==> config.mk <==
export PLATFORM = asap7
export DESIGN_NAME = mcp_stack_unit
export DESIGN_NICKNAME = d
export VERILOG_FILES = /design/src/rtl/mcp_stack_unit.sv
export SDC_FILE = /design/constraint.sdc
export NUM_CORES = 1
export LEC_CHECK = 0
export BUFFER_PORTS_ARGS = -buffer_cell BUFx4_ASAP7_75t_R
export CORE_ASPECT_RATIO = 1.2
export CORE_MARGIN = 1
export CORE_UTILIZATION = 60
export CORNER = WC
export DETAILED_ROUTE_END_ITERATION = 8
export GPL_TIMING_DRIVEN = 0
export PLACE_DENSITY_LB_ADDON = 0.25
export SETUP_SLACK_MARGIN = 10.0
export SLEW_MARGIN = 20
export SYNTH_ARGS = -nofsm -noshare
export SYNTH_HDL_FRONTEND = slang
export SYNTH_SLANG_ARGS = --single-unit
==> constraint.sdc <==
# times in ps, capacitances in fF
create_clock -name clk -period 950 [get_ports clk]
set_input_delay 0 -clock clk [delete_from_list [all_inputs] [get_ports clk]]
set_output_delay 0 -clock clk [all_outputs]
set_load 2 [all_outputs]
==> src/rtl/mcp_stack_unit.sv <==
// Operand stack for the multicycle stack processor: register-file LIFO with registered d_out.
// Optional MCP_STACK_CIRCULAR_EN: a push on a full stack overwrites the oldest entry instead of being dropped.
module mcp_stack_unit #(
    parameter int DATA_W = 8,
    parameter int DEPTH  = 16,
    parameter int CNT_W  = $clog2(DEPTH) + 1
) (
    input  logic              clk,
    input  logic              rst,
    input  logic              push,
    input  logic              pop,
    input  logic              tos,
    input  logic [DATA_W-1:0] d_in,
    input  logic              clr_err,
    output logic [DATA_W-1:0] d_out,
    output logic [CNT_W-1:0]  count,
    output logic              empty,
    output logic              full,
    output logic              err_ovf,
    output logic              err_unf
);

    localparam int AW = $clog2(DEPTH);
    localparam logic [AW-1:0]    SP_ONE   = AW'(1);
    localparam logic [CNT_W-1:0] CNT_ONE  = CNT_W'(1);
    localparam logic [CNT_W-1:0] CNT_FULL = CNT_W'(DEPTH);

    logic [DATA_W-1:0] mem [DEPTH];
    logic [AW-1:0]     sp;
    logic [AW-1:0]     top_idx;

    logic              wr_en;
    logic [AW-1:0]     wr_idx;
    logic [AW-1:0]     sp_nxt;
    logic [CNT_W-1:0]  cnt_nxt;
    logic [DATA_W-1:0] dout_nxt;
    logic              ovf_evt;
    logic              unf_evt;

    assign top_idx = sp - SP_ONE;
    assign empty   = (count == '0);
    assign full    = (count == CNT_FULL);

    // A push takes precedence over tos; tos only forwards d_in when the push succeeds.
    always_comb begin
        wr_en    = 1'b0;
        wr_idx   = sp;
        sp_nxt   = sp;
        cnt_nxt  = count;
        dout_nxt = d_out;
        ovf_evt  = 1'b0;
        unf_evt  = 1'b0;
        if (push && pop) begin
            if (!empty) begin
                wr_en    = 1'b1;
                wr_idx   = top_idx;
                dout_nxt = mem[top_idx];
            end else begin
                wr_en   = 1'b1;
                sp_nxt  = sp + SP_ONE;
                cnt_nxt = count + CNT_ONE;
                unf_evt = 1'b1;
            end
        end else if (pop) begin
            if (!empty) begin
                dout_nxt = mem[top_idx];
                sp_nxt   = top_idx;
                cnt_nxt  = count - CNT_ONE;
            end else begin
                unf_evt = 1'b1;
            end
        end else if (push) begin
            if (!full) begin
                wr_en   = 1'b1;
                sp_nxt  = sp + SP_ONE;
                cnt_nxt = count + CNT_ONE;
                if (tos) begin
                    dout_nxt = d_in;
                end
            end else begin
                ovf_evt = 1'b1;
`ifdef MCP_STACK_CIRCULAR_EN
                // When full, sp already points at the oldest entry.
                wr_en  = 1'b1;
                sp_nxt = sp + SP_ONE;
`endif
            end
        end else if (tos) begin
            if (!empty) begin
                dout_nxt = mem[top_idx];
            end else begin
                unf_evt = 1'b1;
            end
        end
    end

    // Storage is not reset, but a write is suppressed while reset is held.
    always_ff @(posedge clk) begin
        if (rst && wr_en) begin
            mem[wr_idx] <= d_in;
        end
    end

    always_ff @(posedge clk or negedge rst) begin
        if (!rst) begin
            sp      <= '0;
            count   <= '0;
            d_out   <= '0;
            err_ovf <= 1'b0;
            err_unf <= 1'b0;
        end else begin
            sp      <= sp_nxt;
            count   <= cnt_nxt;
            d_out   <= dout_nxt;
            err_ovf <= (err_ovf && !clr_err) || ovf_evt;
            err_unf <= (err_unf && !clr_err) || unf_evt;
        end
    end

endmodule

==> flow_summary.rst, run 1 <==
.. list-table::
   :header-rows: 1

   * - Metric
     - Value
   * - Die boundary height
     - 16.7 um
   * - DR WL M3
     - 1260 um
   * - Share of flip-flops with an asynchronous set or reset after synthesis
     - 12.9%
   * - Clock latency reported for the late side of the worst-skew pair
     - 125 ps
   * - Standard-cell rows
     - 54
   * - Most frequently used flop master after synthesis
     - DFFHQNx1
   * - Hold_sp
     - tos
   * - Horizontal extent of the die
     - 14.2 um
   * - Register clock-pin slew on the reported worst setup and hold paths
     - 23 ps
   * - Footprint of the multi-input gates
     - 55.1 sq um
   * - Number of search-and-repair iterations in the first detailed-routing pass
     - 4
   * - Vias per inst
     - 7.69
   * - Clock root buffer
     - BUFx4
   * - Starting density of the core
     - 60.6%
   * - Fin. max-slew vios
     - 0
   * - Area enclosed by the die boundary
     - 238 sq um
   * - Clock sink count
     - 147
   * - Critical path data required time
     - 1050 ps
   * - Post-detailed-route wirelength per cell
     - 2.42 um
   * - GRT Residual Overflow
     - 0
   * - Outcome
     - complete, no violations
   * - Fraction of layout instances using a drive strength above 1
     - 36.7%
   * - Total half-perimeter wirelength after legalization and detailed placement
     - 1780 um
   * - Final antenna diode count
     - 0
   * - Total of fill cells in the finished design
     - 866
   * - Share of the clock period used by the worst path after layout
     - 63.6%
   * - CP startpoint kind
     - register
   * - Worst min-delay path category
     - input pin to register
   * - Count of buffers inserted at the top-level ports
     - 23
   * - Max Fanout on Critical Path
     - 10
   * - Area contributors post-synth
     - DFFHQNx1, OA21x2, NAND2x1, AO21x1, DFFASRHQNx1
   * - Wire length of the first global-routing pass
     - 3760 um
   * - Slew HR
     - 59.5%
   * - Unrepaired setup endpoints after global routing
     - no
   * - Synthesis warning total
     - 1
   * - Crit path from
     - count[3]
   * - I/O pin total
     - 31
   * - Kind of critical path
     - register to register
   * - Detailed-routing wirelength on M2
     - 835 um
   * - Antenna-violating nets left
     - 0
   * - Total number of H-tree levels
     - 4
   * - Worst R2R Setup Slack
     - 346 ps
   * - Instance area after placement
     - 114 sq um
   * - Flip-flop and latch count after synthesis
     - 147
   * - Slew at the pin closest to its max-slew limit
     - 130 ps
   * - Fmax
     - 1660 MHz
   * - Total non-filler cell area in the finished layout
     - 123 sq um
   * - Setup Buffers After CTS
     - 0
   * - CP peak stage delay
     - 120 ps
   * - Global-route total usage across every layer
     - 12.8%
   * - Final hold viol count
     - 0
   * - Total buffers and inverters traversed by the critical path
     - 3
   * - Routed wire length on M4
     - 306 um
   * - Post-Route Setup TNS
     - 0 ps
   * - Residual DRC
     - 0
   * - Via count of the routed design
     - 7813
   * - Number of CTS-inserted buffers
     - 17
   * - Series of cell instances along the critical path
     - AND4x1, BUFx6f, NAND2x2, INVx3, OR5x1, OA21x2, NOR3x1, BUFx3, NAND2x1, OAI21x1
   * - Signal arrival time at the worst endpoint
     - 703 ps
   * - Yosys top cell area share
     - 34.6%
   * - Most instantiated library cell after synthesis
     - DFFHQNx1
   * - Pin count of the biggest net entering global routing
     - 20
   * - Core area
     - 178 sq um
   * - Number of global-route vias before repair
     - 7156
   * - Number of instances in the synthesized netlist
     - 790
   * - Placer's final routability congestion estimate
     - 0.628
   * - Synthesis-to-finish area growth
     - 14.4%
   * - Cell type contributing the most total cell area after synthesis
     - DFFHQNx1
   * - WHS
     - 9.65 ps
   * - Final Net Count
     - 910
   * - Power per standard cell area
     - 7140 nW/um^2
   * - Clock skew
     - 8.26 ps
   * - Unique cell type count in the Yosys netlist
     - 38
   * - Mean instance size in the synthesized netlist
     - 0.137 sq um
   * - First-iteration detailed-routing DRC count
     - 179
   * - Critical-path cell with the highest stage delay
     - DFFASRHQNx1
   * - Max-cap check violation count
     - 0
   * - Part of the Yosys area used for sequential elements
     - 41.3%
   * - Clock tree from TritonCTS
     - done
   * - Critical R2R Launch
     - count[3]
   * - Min cycle time layout
     - 604 ps
   * - Combined area of all synthesized cells
     - 108 sq um
   * - Top delay family on crit path
     - simple AND/OR/NAND/NOR gates
   * - Peak ir drop on the vdd network
     - 1900 uV
   * - Final setup violation count
     - 0
   * - Synth top cells by count
     - DFFHQNx1, NAND2x1, AO21x1
   * - Type of destination of the critical path
     - register
   * - Reported leakage power
     - 1420 nW
   * - Register area
     - 44.5 sq um
   * - Max Root-Sink Buffers
     - 2
   * - Routed WL
     - 2460 um
[cell type report]
class	count	share of cell area [%]
multi-input cells	537	44.6
flip-flops and latches	147	36.1
plain buffers	69	5.33
repair buffers	69	4.62
clock buffers	27	4.56
well taps	108	2.55
inverters	36	1.31
tie cells	19	0.673
clock inverters	4	0.260
[cells in the final DEF (no fill, tap or decap), types with 3 or more instances in the layout]
cell         count
OA211x2          3
OAI22x1          7
AO21x1          86
NOR2x1          52
OA21x2          83
OR2x2            4
AO221x1          7
BUFx4           24
DFFHQNx1       128
NOR3x1           4
AO222x2          3
BUFx12f          4
NAND2x1         95
OR3x1           28
BUFx2           94
BUFx4f           4
TIEHIx1         19
DFFASRHQNx1     19
INVx1           34
BUFx3           10
OAI21x1         23
OA22x2          16
INVx3            4
AND3x1          15
NOR3x2           5
BUFx6f           7
OR4x1           12
AND2x2          32
AND4x1          15
AOI22x1          8
XNOR2x2         12
BUFx24           3
AOI21x1         12
AO32x1           8
BUFx10          19
[flip-flops by register name, summed over array words and instances (netlist names)]
signal   flops
err_ovf      1
count        5
d_out        8
sp           4
mem        128
err_unf      1
[metrics by stage]
stage	power [W]	setup slack (ps)	cells	utilization, %
final	0.000882	346	1016	69.4
after CTS	0.000877	352	1015	69.4
after floorplan	0.000654	404	808	-
after global routing	0.000904	327	1016	69.4
after detailed placement	0.000719	355	939	64.2
after global placement	0.000713	364	939	64.2
[worst paths after layout]
kind                            depth (start not counted)    endpoint
worst min register to register                          1  mem[14][3]
worst min-delay path                                    6    d_out[2]
min in group asynchronous                               6    count[0]
worst max register to register                         10   mem[2][4]
max in group asynchronous                               6    d_out[2]
worst max-delay path                                   10   mem[2][4]
[where the power goes]
part | internal, W | total (W) | leakage [nW] | switching [W]
registers | 0.000277 | 0.000330 | 462 | 0.0000527
clock network | 0.0000984 | 0.000154 | 122 | 0.0000553
logic | 0.000212 | 0.000398 | 838 | 0.000185
total | 0.000587 | 0.000882 | 1420 | 0.000293
[worst min-delay path: stages]
cell and delay [ps]:
BUFx2 23, BUFx4 38, BUFx2 29, NOR2x1 22, OR3x1 30, OAI22x1 14
[what timing repair did]
action | CTS | global route
gates resized for setup | 0 | 0
endpoints found under the hold margin | 98 | 1
hold buffers | 45 | 1
[logic make-up (layout without fill, tap and decap cells)]
| family | count (synthesis) | in the layout | share of synthesized area (%) |
|---|---|---|---|
| buf+inv | 105 | 205 | 7.59 |
| compound gates | 259 | 259 | 26.0 |
| flops | 147 | 147 | 41.3 |
| xor+xnor | 12 | 12 | 1.78 |
| other cells | 1 | 19 | 0.0405 |
| simple gates | 266 | 266 | 23.3 |
[routing by layer]
metal	vias up	part of all wire [%]	track usage, %
M1	2913	-	-
M2	4274	34	29.2
M3	571	51	27.0
M4	53	12	2.87
M5	2	2.2	3.15
M6	0	0	0
M7	-	0	0
No activity file was read; power rests on OpenSTA's default activity.
==> inputs of run 2 (changes only) <==
==> constraint.sdc (replaced) <==
# times in ps, capacitances in fF
create_clock -name clk -period 565 [get_ports clk]
set_input_delay 0 -clock clk [delete_from_list [all_inputs] [get_ports clk]]
set_output_delay 0 -clock clk [all_outputs]
set_load 2 [all_outputs]
==> run 2 against run 1 <==
Net effect:
- combinational power up 71%
- wire length up 0.41%
- via count up 0.49%
- critical path depth down 2
- global-route usage about the same
- cell count up 0.98%
- total power up 69%
==> flow_summary.rst, run 2 (synthesis results as in run 1) <==
.. list-table::
   :header-rows: 1

   * - Metric
     - Value
   * - Outcome
     - complete, no violations (unchanged)
   * - Clock tree from TritonCTS
     - done (unchanged)
   * - Antenna-violating nets left
     - 0 (unchanged)
   * - Post-detailed-route wirelength per cell
     - 2.41 um (was 2.42 um)
   * - Leading cell types in the layout, fill and taps excluded
     - DFFHQNx1, BUFx2, NAND2x1 (was DFFHQNx1, NAND2x1, BUFx2)
   * - WHS
     - 9.78 ps (was 9.65 ps)
   * - Pin count of the biggest net entering global routing
     - 20 (unchanged)
   * - Largest registers in the final layout
     - mem: 128 flops, d_out: 8 flops, count: 5 flops (unchanged)
   * - Register clock-pin slew on the reported worst setup and hold paths
     - 23 ps (about the same)
   * - I/O pin total
     - 31 (unchanged)
   * - Total half-perimeter wirelength after legalization and detailed placement
     - 1780 um (unchanged)
   * - Synthesis-to-finish area growth
     - 15.4% (was 14.4%)
   * - Total buffers and inverters traversed by the critical path
     - 2 (was 3)
   * - Area enclosed by the die boundary
     - 238 sq um (unchanged)
   * - Slew HR
     - 59.5% (about the same)
   * - Post-Route Setup TNS
     - 0 ps (unchanged)
   * - CP startpoint kind
     - register (unchanged)
   * - Global-route total usage across every layer
     - 12.8% (about the same)
   * - Total number of H-tree levels
     - 4 (unchanged)
   * - First-iteration detailed-routing DRC count
     - 184 (was 179)
   * - Placer's final routability congestion estimate
     - 0.628 (unchanged)
   * - Critical-path cell with the highest stage delay
     - DFFASRHQNx1 (unchanged)
   * - Fin. max-slew vios
     - 0 (unchanged)
   * - Fmax
     - 1820 MHz (was 1660 MHz)
   * - Final hold viol count
     - 0 (unchanged)
   * - Fraction of layout instances using a drive strength above 1
     - 37.6% (was 36.7%)
   * - Vias per inst
     - 7.65 (was 7.69)
   * - Final setup violation count
     - 0 (unchanged)
   * - Reported leakage power
     - 1440 nW (was 1420 nW)
   * - Type of destination of the critical path
     - register (unchanged)
   * - Clock root buffer
     - BUFx4 (unchanged)
   * - CP peak stage delay
     - 84 ps (was 120 ps)
   * - Final Net Count
     - 920 (was 910)
   * - Total of fill cells in the finished design
     - 861 (was 866)
   * - Core area
     - 178 sq um (unchanged)
   * - Power per standard cell area
     - 12000 nW/um^2 (was 7140 nW/um^2)
   * - Kind of critical path
     - register to register (unchanged)
   * - Worst min-delay path category
     - input pin to register (unchanged)
   * - Number of search-and-repair iterations in the first detailed-routing pass
     - 4 (unchanged)
   * - Max Root-Sink Buffers
     - 2 (unchanged)
   * - Count of buffers inserted at the top-level ports
     - 23 (unchanged)
   * - Register with the most flip-flops
     - mem (unchanged)
   * - Series of cell instances along the critical path
     - BUFx2, BUFx2, AND2x2, AND2x2, AO32x1, OR4x1, OA211x2, OAI22x1 (was AND4x1, BUFx6f, NAND2x2, INVx3, OR5x1, OA21x2, NOR3x1, BUFx3, NAND2x1, OAI21x1)
   * - Standard-cell rows
     - 54 (unchanged)
   * - Post-layout power
     - 0.00149 W (was 0.000882 W)
   * - Die boundary height
     - 16.7 um (unchanged)
   * - Horizontal extent of the die
     - 14.2 um (unchanged)
   * - Critical path data required time
     - 653 ps (was 1050 ps)
   * - Starting density of the core
     - 60.6% (unchanged)
   * - Share of the clock period used by the worst path after layout
     - 97.5% (was 63.6%)
   * - Flip-flop count of the largest register after layout
     - 128 (unchanged)
   * - Via count of the routed design
     - 7851 (was 7813)
   * - Final antenna diode count
     - 0 (unchanged)
   * - Top delay family on crit path
     - simple AND/OR/NAND/NOR gates (unchanged)
   * - GRT Residual Overflow
     - 0 (unchanged)
   * - Routed WL
     - 2470 um (was 2460 um)
   * - Unrepaired setup endpoints after global routing
     - no (unchanged)
   * - Most common library cell in the layout ignoring fill and taps
     - DFFHQNx1 (unchanged)
   * - Clock skew
     - 8.48 ps (was 8.26 ps)
   * - Number of CTS-inserted buffers
     - 17 (unchanged)
   * - Slew at the pin closest to its max-slew limit
     - 130 ps (about the same)
   * - Max Fanout on Critical Path
     - 10 (unchanged)
   * - Number of global-route vias before repair
     - 7184 (was 7156)
   * - Clock latency reported for the late side of the worst-skew pair
     - 125 ps (about the same)
   * - Peak ir drop on the vdd network
     - 3210 uV (was 1900 uV)
   * - Signal arrival time at the worst endpoint
     - 639 ps (was 703 ps)
   * - Min cycle time layout
     - 551 ps (was 604 ps)
   * - Clock sink count
     - 147 (unchanged)
   * - Residual DRC
     - 0 (unchanged)
   * - Wire length of the first global-routing pass
     - 3770 um (was 3760 um)
   * - Max-cap check violation count
     - 0 (unchanged)
run 2: changes by cell type in the layout (fill, tap and decap cells not counted), sizes merged:
cell  previous run  this run
BUF            165       175
run 2: final cells by class:
cell class / count / area [sq um] / area share, %
Sequential cell: 147 / 44.5 / 35.8
Multi-Input combinational cell: 537 / 55.3 / 44.4
Buffer: 69 / 6.59 / 5.29
Tie cell: 19 / 0.831 / 0.668
Clock inverter: 4 / 0.321 / 0.258
Timing Repair Buffer: 79 / 6.55 / 5.26
Clock buffer: 27 / 5.63 / 4.52
Tap cell: 108 / 3.15 / 2.53
Inverter: 36 / 1.63 / 1.31
run 2: tightest hold or removal path, stage by stage:
cell     delay (ps)
BUFx2            23
BUFx4            38
BUFx2            29
NOR2x1           22
OR3x1            30
OAI22x1          14
run 2: power by group:
part | internal, W | switching (W)
logic | 0.000362 | 0.000319
clock network | 0.000165 | 0.0000928
registers | 0.000466 | 0.0000854
total | 0.000993 | 0.000497
run 2: timing repair:
action,in CTS,in global routing
gates resized for setup,2,1
setup buffers,5,5
pin swaps,0,3
endpoints found under the setup margin,104,3
hold endpoints to repair,98,1
cloned,0,0
hold buffers,45,1
run 2: per-layer routing:
metal | vias to the layer above | routed length [um] | global-route usage [%]
M1 | 2933 | - | -
M2 | 4342 | 850 | 29.1
M3 | 524 | 1280 | 27.5
M4 | 49 | 284 | 2.87
M5 | 3 | 48 | 2.87
M6 | 0 | 1 | 0
M7 | - | 0 | 0
run 2: worst paths after layout:
path | from | to | slack (ps) | cells after the start
worst min-delay path | tos | d_out[2] | 10 | 6
min in group asynchronous | rst | count[3] | 17 | 6
worst max register to register | sp[1] | d_out[2] | 14 | 8
max in group asynchronous | rst | d_out[2] | 497 | 6
worst max-delay path | sp[1] | d_out[2] | 14 | 8
worst min register to register | mem[14][3] | mem[14][3] | 76 | 1
run 2: metrics by stage:
step                cell area, sq um  worst slack, ps  cells  utilization (%)
detailed placement               114            -29.9    939             64.2
finish                           124             14.2   1026             70.0
global placement                 114            -20.6    939             64.2
CTS                              124             22.7   1020             69.6
floorplan                        109             18.7    808                -
global route                     124             10.8   1026             70.0
==> inputs of run 3 (changes only) <==
--- a/config.mk
+++ b/config.mk
@@ -10,6 +10,7 @@
 export CORE_MARGIN = 1
 export CORE_UTILIZATION = 60
 export CORNER = WC
+export CTS_BUF_LIST = BUFx8_ASAP7_75t_R BUFx16f_ASAP7_75t_R
 export DETAILED_ROUTE_END_ITERATION = 8
 export GPL_TIMING_DRIVEN = 0
 export PLACE_DENSITY_LB_ADDON = 0.25
==> run 3 against run 2 <==
Net effect:
- clock-buffer cell count down 6
- die area unchanged
- fmax grew 0.21%
- largest cell class unchanged
- clock skew up 0.56 ps
- setup slack improved by 1.2 ps
- via count decreased by 0.56%
- cell count decreased by 1.9%
==> flow_summary.rst, run 3 (synthesis results as in run 1) <==
.. list-table::
   :header-rows: 1

   * - Metric
     - Value
   * - Outcome
     - complete, no violations (unchanged)
   * - GRT Residual Overflow
     - 0 (unchanged)
   * - Critical-path cell with the highest stage delay
     - DFFASRHQNx1 (unchanged)
   * - Standard-cell rows
     - 54 (unchanged)
   * - Clock root buffer
     - BUFx8 (was BUFx4)
   * - I/O pin total
     - 31 (unchanged)
   * - Number of search-and-repair iterations in the first detailed-routing pass
     - 4 (unchanged)
   * - Fraction of layout instances using a drive strength above 1
     - 35.9% (was 37.6%)
   * - Register area
     - 44.5 sq um (unchanged)
   * - Peak ir drop on the vdd network
     - 3210 uV (about the same)
   * - CP startpoint kind
     - register (unchanged)
   * - Routed WL
     - 2500 um (was 2470 um)
   * - First-iteration detailed-routing DRC count
     - 178 (was 184)
   * - Non-Filler Instances
     - 1006 (was 1026)
   * - Core area
     - 178 sq um (unchanged)
   * - Reported leakage power
     - 1440 nW (about the same)
   * - Clock skew
     - 9.04 ps (was 8.48 ps)
   * - Count of buffers inserted at the top-level ports
     - 23 (unchanged)
   * - Post-detailed-route wirelength per cell
     - 2.49 um (was 2.41 um)
   * - Starting density of the core
     - 60.6% (unchanged)
   * - Synthesis-to-finish area growth
     - 15.0% (was 15.4%)
   * - Most common library cell in the layout ignoring fill and taps
     - DFFHQNx1 (unchanged)
   * - Via count of the routed design
     - 7807 (was 7851)
   * - Placed insts
     - 939 (unchanged)
   * - CP peak stage delay
     - 101 ps (was 84 ps)
   * - Final antenna diode count
     - 0 (unchanged)
   * - Slew at the pin closest to its max-slew limit
     - 129 ps (was 130 ps)
   * - Flip-flop count of the largest register after layout
     - 128 (unchanged)
   * - Final hold viol count
     - 0 (unchanged)
   * - Register with the most flip-flops
     - mem (unchanged)
   * - Share of the clock period used by the worst path after layout
     - 97.3% (was 97.5%)
   * - Worst R2R Setup Slack
     - 15 ps (was 14 ps)
   * - Global-route total usage across every layer
     - 13.0% (was 12.8%)
   * - Type of destination of the critical path
     - register (unchanged)
   * - Total number of H-tree levels
     - 4 (unchanged)
   * - Unrepaired setup endpoints after global routing
     - yes (was no)
   * - Antenna-violating nets left
     - 0 (unchanged)
   * - Clock tree from TritonCTS
     - done (unchanged)
   * - Number of CTS-inserted buffers
     - 17 (unchanged)
   * - Pin count of the biggest net entering global routing
     - 20 (unchanged)
   * - Clock sink count
     - 147 (unchanged)
   * - Largest registers in the final layout
     - mem: 128 flops, d_out: 8 flops, count: 5 flops (unchanged)
   * - Max Root-Sink Buffers
     - 2 (unchanged)
   * - Die boundary height
     - 16.7 um (unchanged)
   * - Max-cap check violation count
     - 0 (unchanged)
   * - Leading cell types in the layout, fill and taps excluded
     - DFFHQNx1, NAND2x1, AO21x1 (was DFFHQNx1, BUFx2, NAND2x1)
   * - Post-layout power
     - 0.00153 W (was 0.00149 W)
   * - Number of global-route vias before repair
     - 7100 (was 7184)
   * - Footprint of the multi-input gates
     - 55.3 sq um (unchanged)
   * - Residual DRC
     - 0 (unchanged)
   * - Worst min-delay path category
     - input pin to register (unchanged)
   * - Max Fanout on Critical Path
     - 10 (unchanged)
   * - Series of cell instances along the critical path
     - BUFx3, AND3x1, BUFx2, XNOR2x2, OR4x1, OA211x2, OAI22x1 (was BUFx2, BUFx2, AND2x2, AND2x2, AO32x1, OR4x1, OA211x2, OAI22x1)
   * - Min cycle time layout
     - 550 ps (was 551 ps)
   * - Final setup violation count
     - 0 (unchanged)
   * - Critical path data required time
     - 637 ps (was 653 ps)
   * - Vias per inst
     - 7.76 (was 7.65)
   * - Total of fill cells in the finished design
     - 863 (was 861)
   * - Horizontal extent of the die
     - 14.2 um (unchanged)
   * - Wire length of the first global-routing pass
     - 3810 um (was 3770 um)
   * - Clock latency reported for the late side of the worst-skew pair
     - 111 ps (was 125 ps)
   * - Total half-perimeter wirelength after legalization and detailed placement
     - 1780 um (unchanged)
   * - Signal arrival time at the worst endpoint
     - 622 ps (was 639 ps)
   * - WHS
     - 5.61 ps (was 9.78 ps)
   * - Slew HR
     - 59.5% (about the same)
   * - Placer's final routability congestion estimate
     - 0.628 (unchanged)
   * - Register clock-pin slew on the reported worst setup and hold paths
     - 18 ps (was 23 ps)
   * - Fin. max-slew vios
     - 0 (unchanged)
   * - Kind of critical path
     - register to register (unchanged)
   * - Power per standard cell area
     - 12300 nW/um^2 (was 12000 nW/um^2)
   * - Area enclosed by the die boundary
     - 238 sq um (unchanged)
   * - Final Net Count
     - 900 (was 920)
   * - Fmax
     - 1820 MHz (about the same)
run 3: cell count changes in the layout (fill, tap and decap cells not counted), sizes merged:
cell	previous run	this run
INV	40	46
BUF	175	149
run 3: path summary, 6_finish.rpt:
path	startpoint	end	cells past startpoint
max	sp[0]	d_out[2]	7
min in group asynchronous	rst	count[3]	5
max in group asynchronous	rst	d_out[2]	5
min reg2reg	mem[14][3]	mem[14][3]	1
max reg2reg	sp[0]	d_out[2]	7
min	clr_err	err_ovf	6
run 3: worst max-delay path: cells and delay by family, from the launching register on:
family | cells | cell delay (ps)
XOR/XNOR | 1 | 91
flip-flops | 1 | 101
AO/OA/AOI/OAI | 2 | 87
AND/OR/NAND/NOR | 2 | 116
buffers and inverters | 2 | 114
run 3: layout make-up:
type / count / area share (%)
flip-flops and latches: 147 / 35.9
repair buffers: 59 / 4.08
inverters: 36 / 1.32
well taps: 108 / 2.54
clock inverters: 10 / 0.505
tie cells: 19 / 0.670
plain buffers: 69 / 5.31
clock buffers: 21 / 5.19
multi-input cells: 537 / 44.5
run 3: through the flow:
stage,instance area (sq um),setup slack [ps],TNS [ps],util [%]
detailed placement,114,-29.9,-511,64.2
global route,124,8.43,0,69.8
floorplan,109,18.7,0,-
finish,124,15.3,0,69.8
global placement,114,-20.6,-300,64.2
CTS,124,20.8,0,69.6
run 3: timing repair:
| action | in CTS | in global routing |
|---|---|---|
| pin swaps | 0 | 0 |
| resized for setup | 2 | 1 |
| hold endpoints to repair | 77 | 0 |
| setup endpoints to repair | 111 | 4 |
| hold buffers | 29 | 0 |
| gates cloned | 0 | 0 |
| setup buffers | 5 | 2 |
run 3: metal layers:
layer	GRT usage, %	wire length, um	vias to the layer above
M4	2.32	277	51
M7	0	0	-
M3	27.8	1290	565
M2	30.4	888	4296
M6	0	0	2
M1	-	-	2891
M5	2.55	40	2
run 3: where the power goes:
part           total (W)  switching (W)  internal, W
clock network   0.000300       0.000105     0.000195
registers       0.000553      0.0000858     0.000467
logic           0.000676       0.000319     0.000357
total            0.00153       0.000509      0.00102
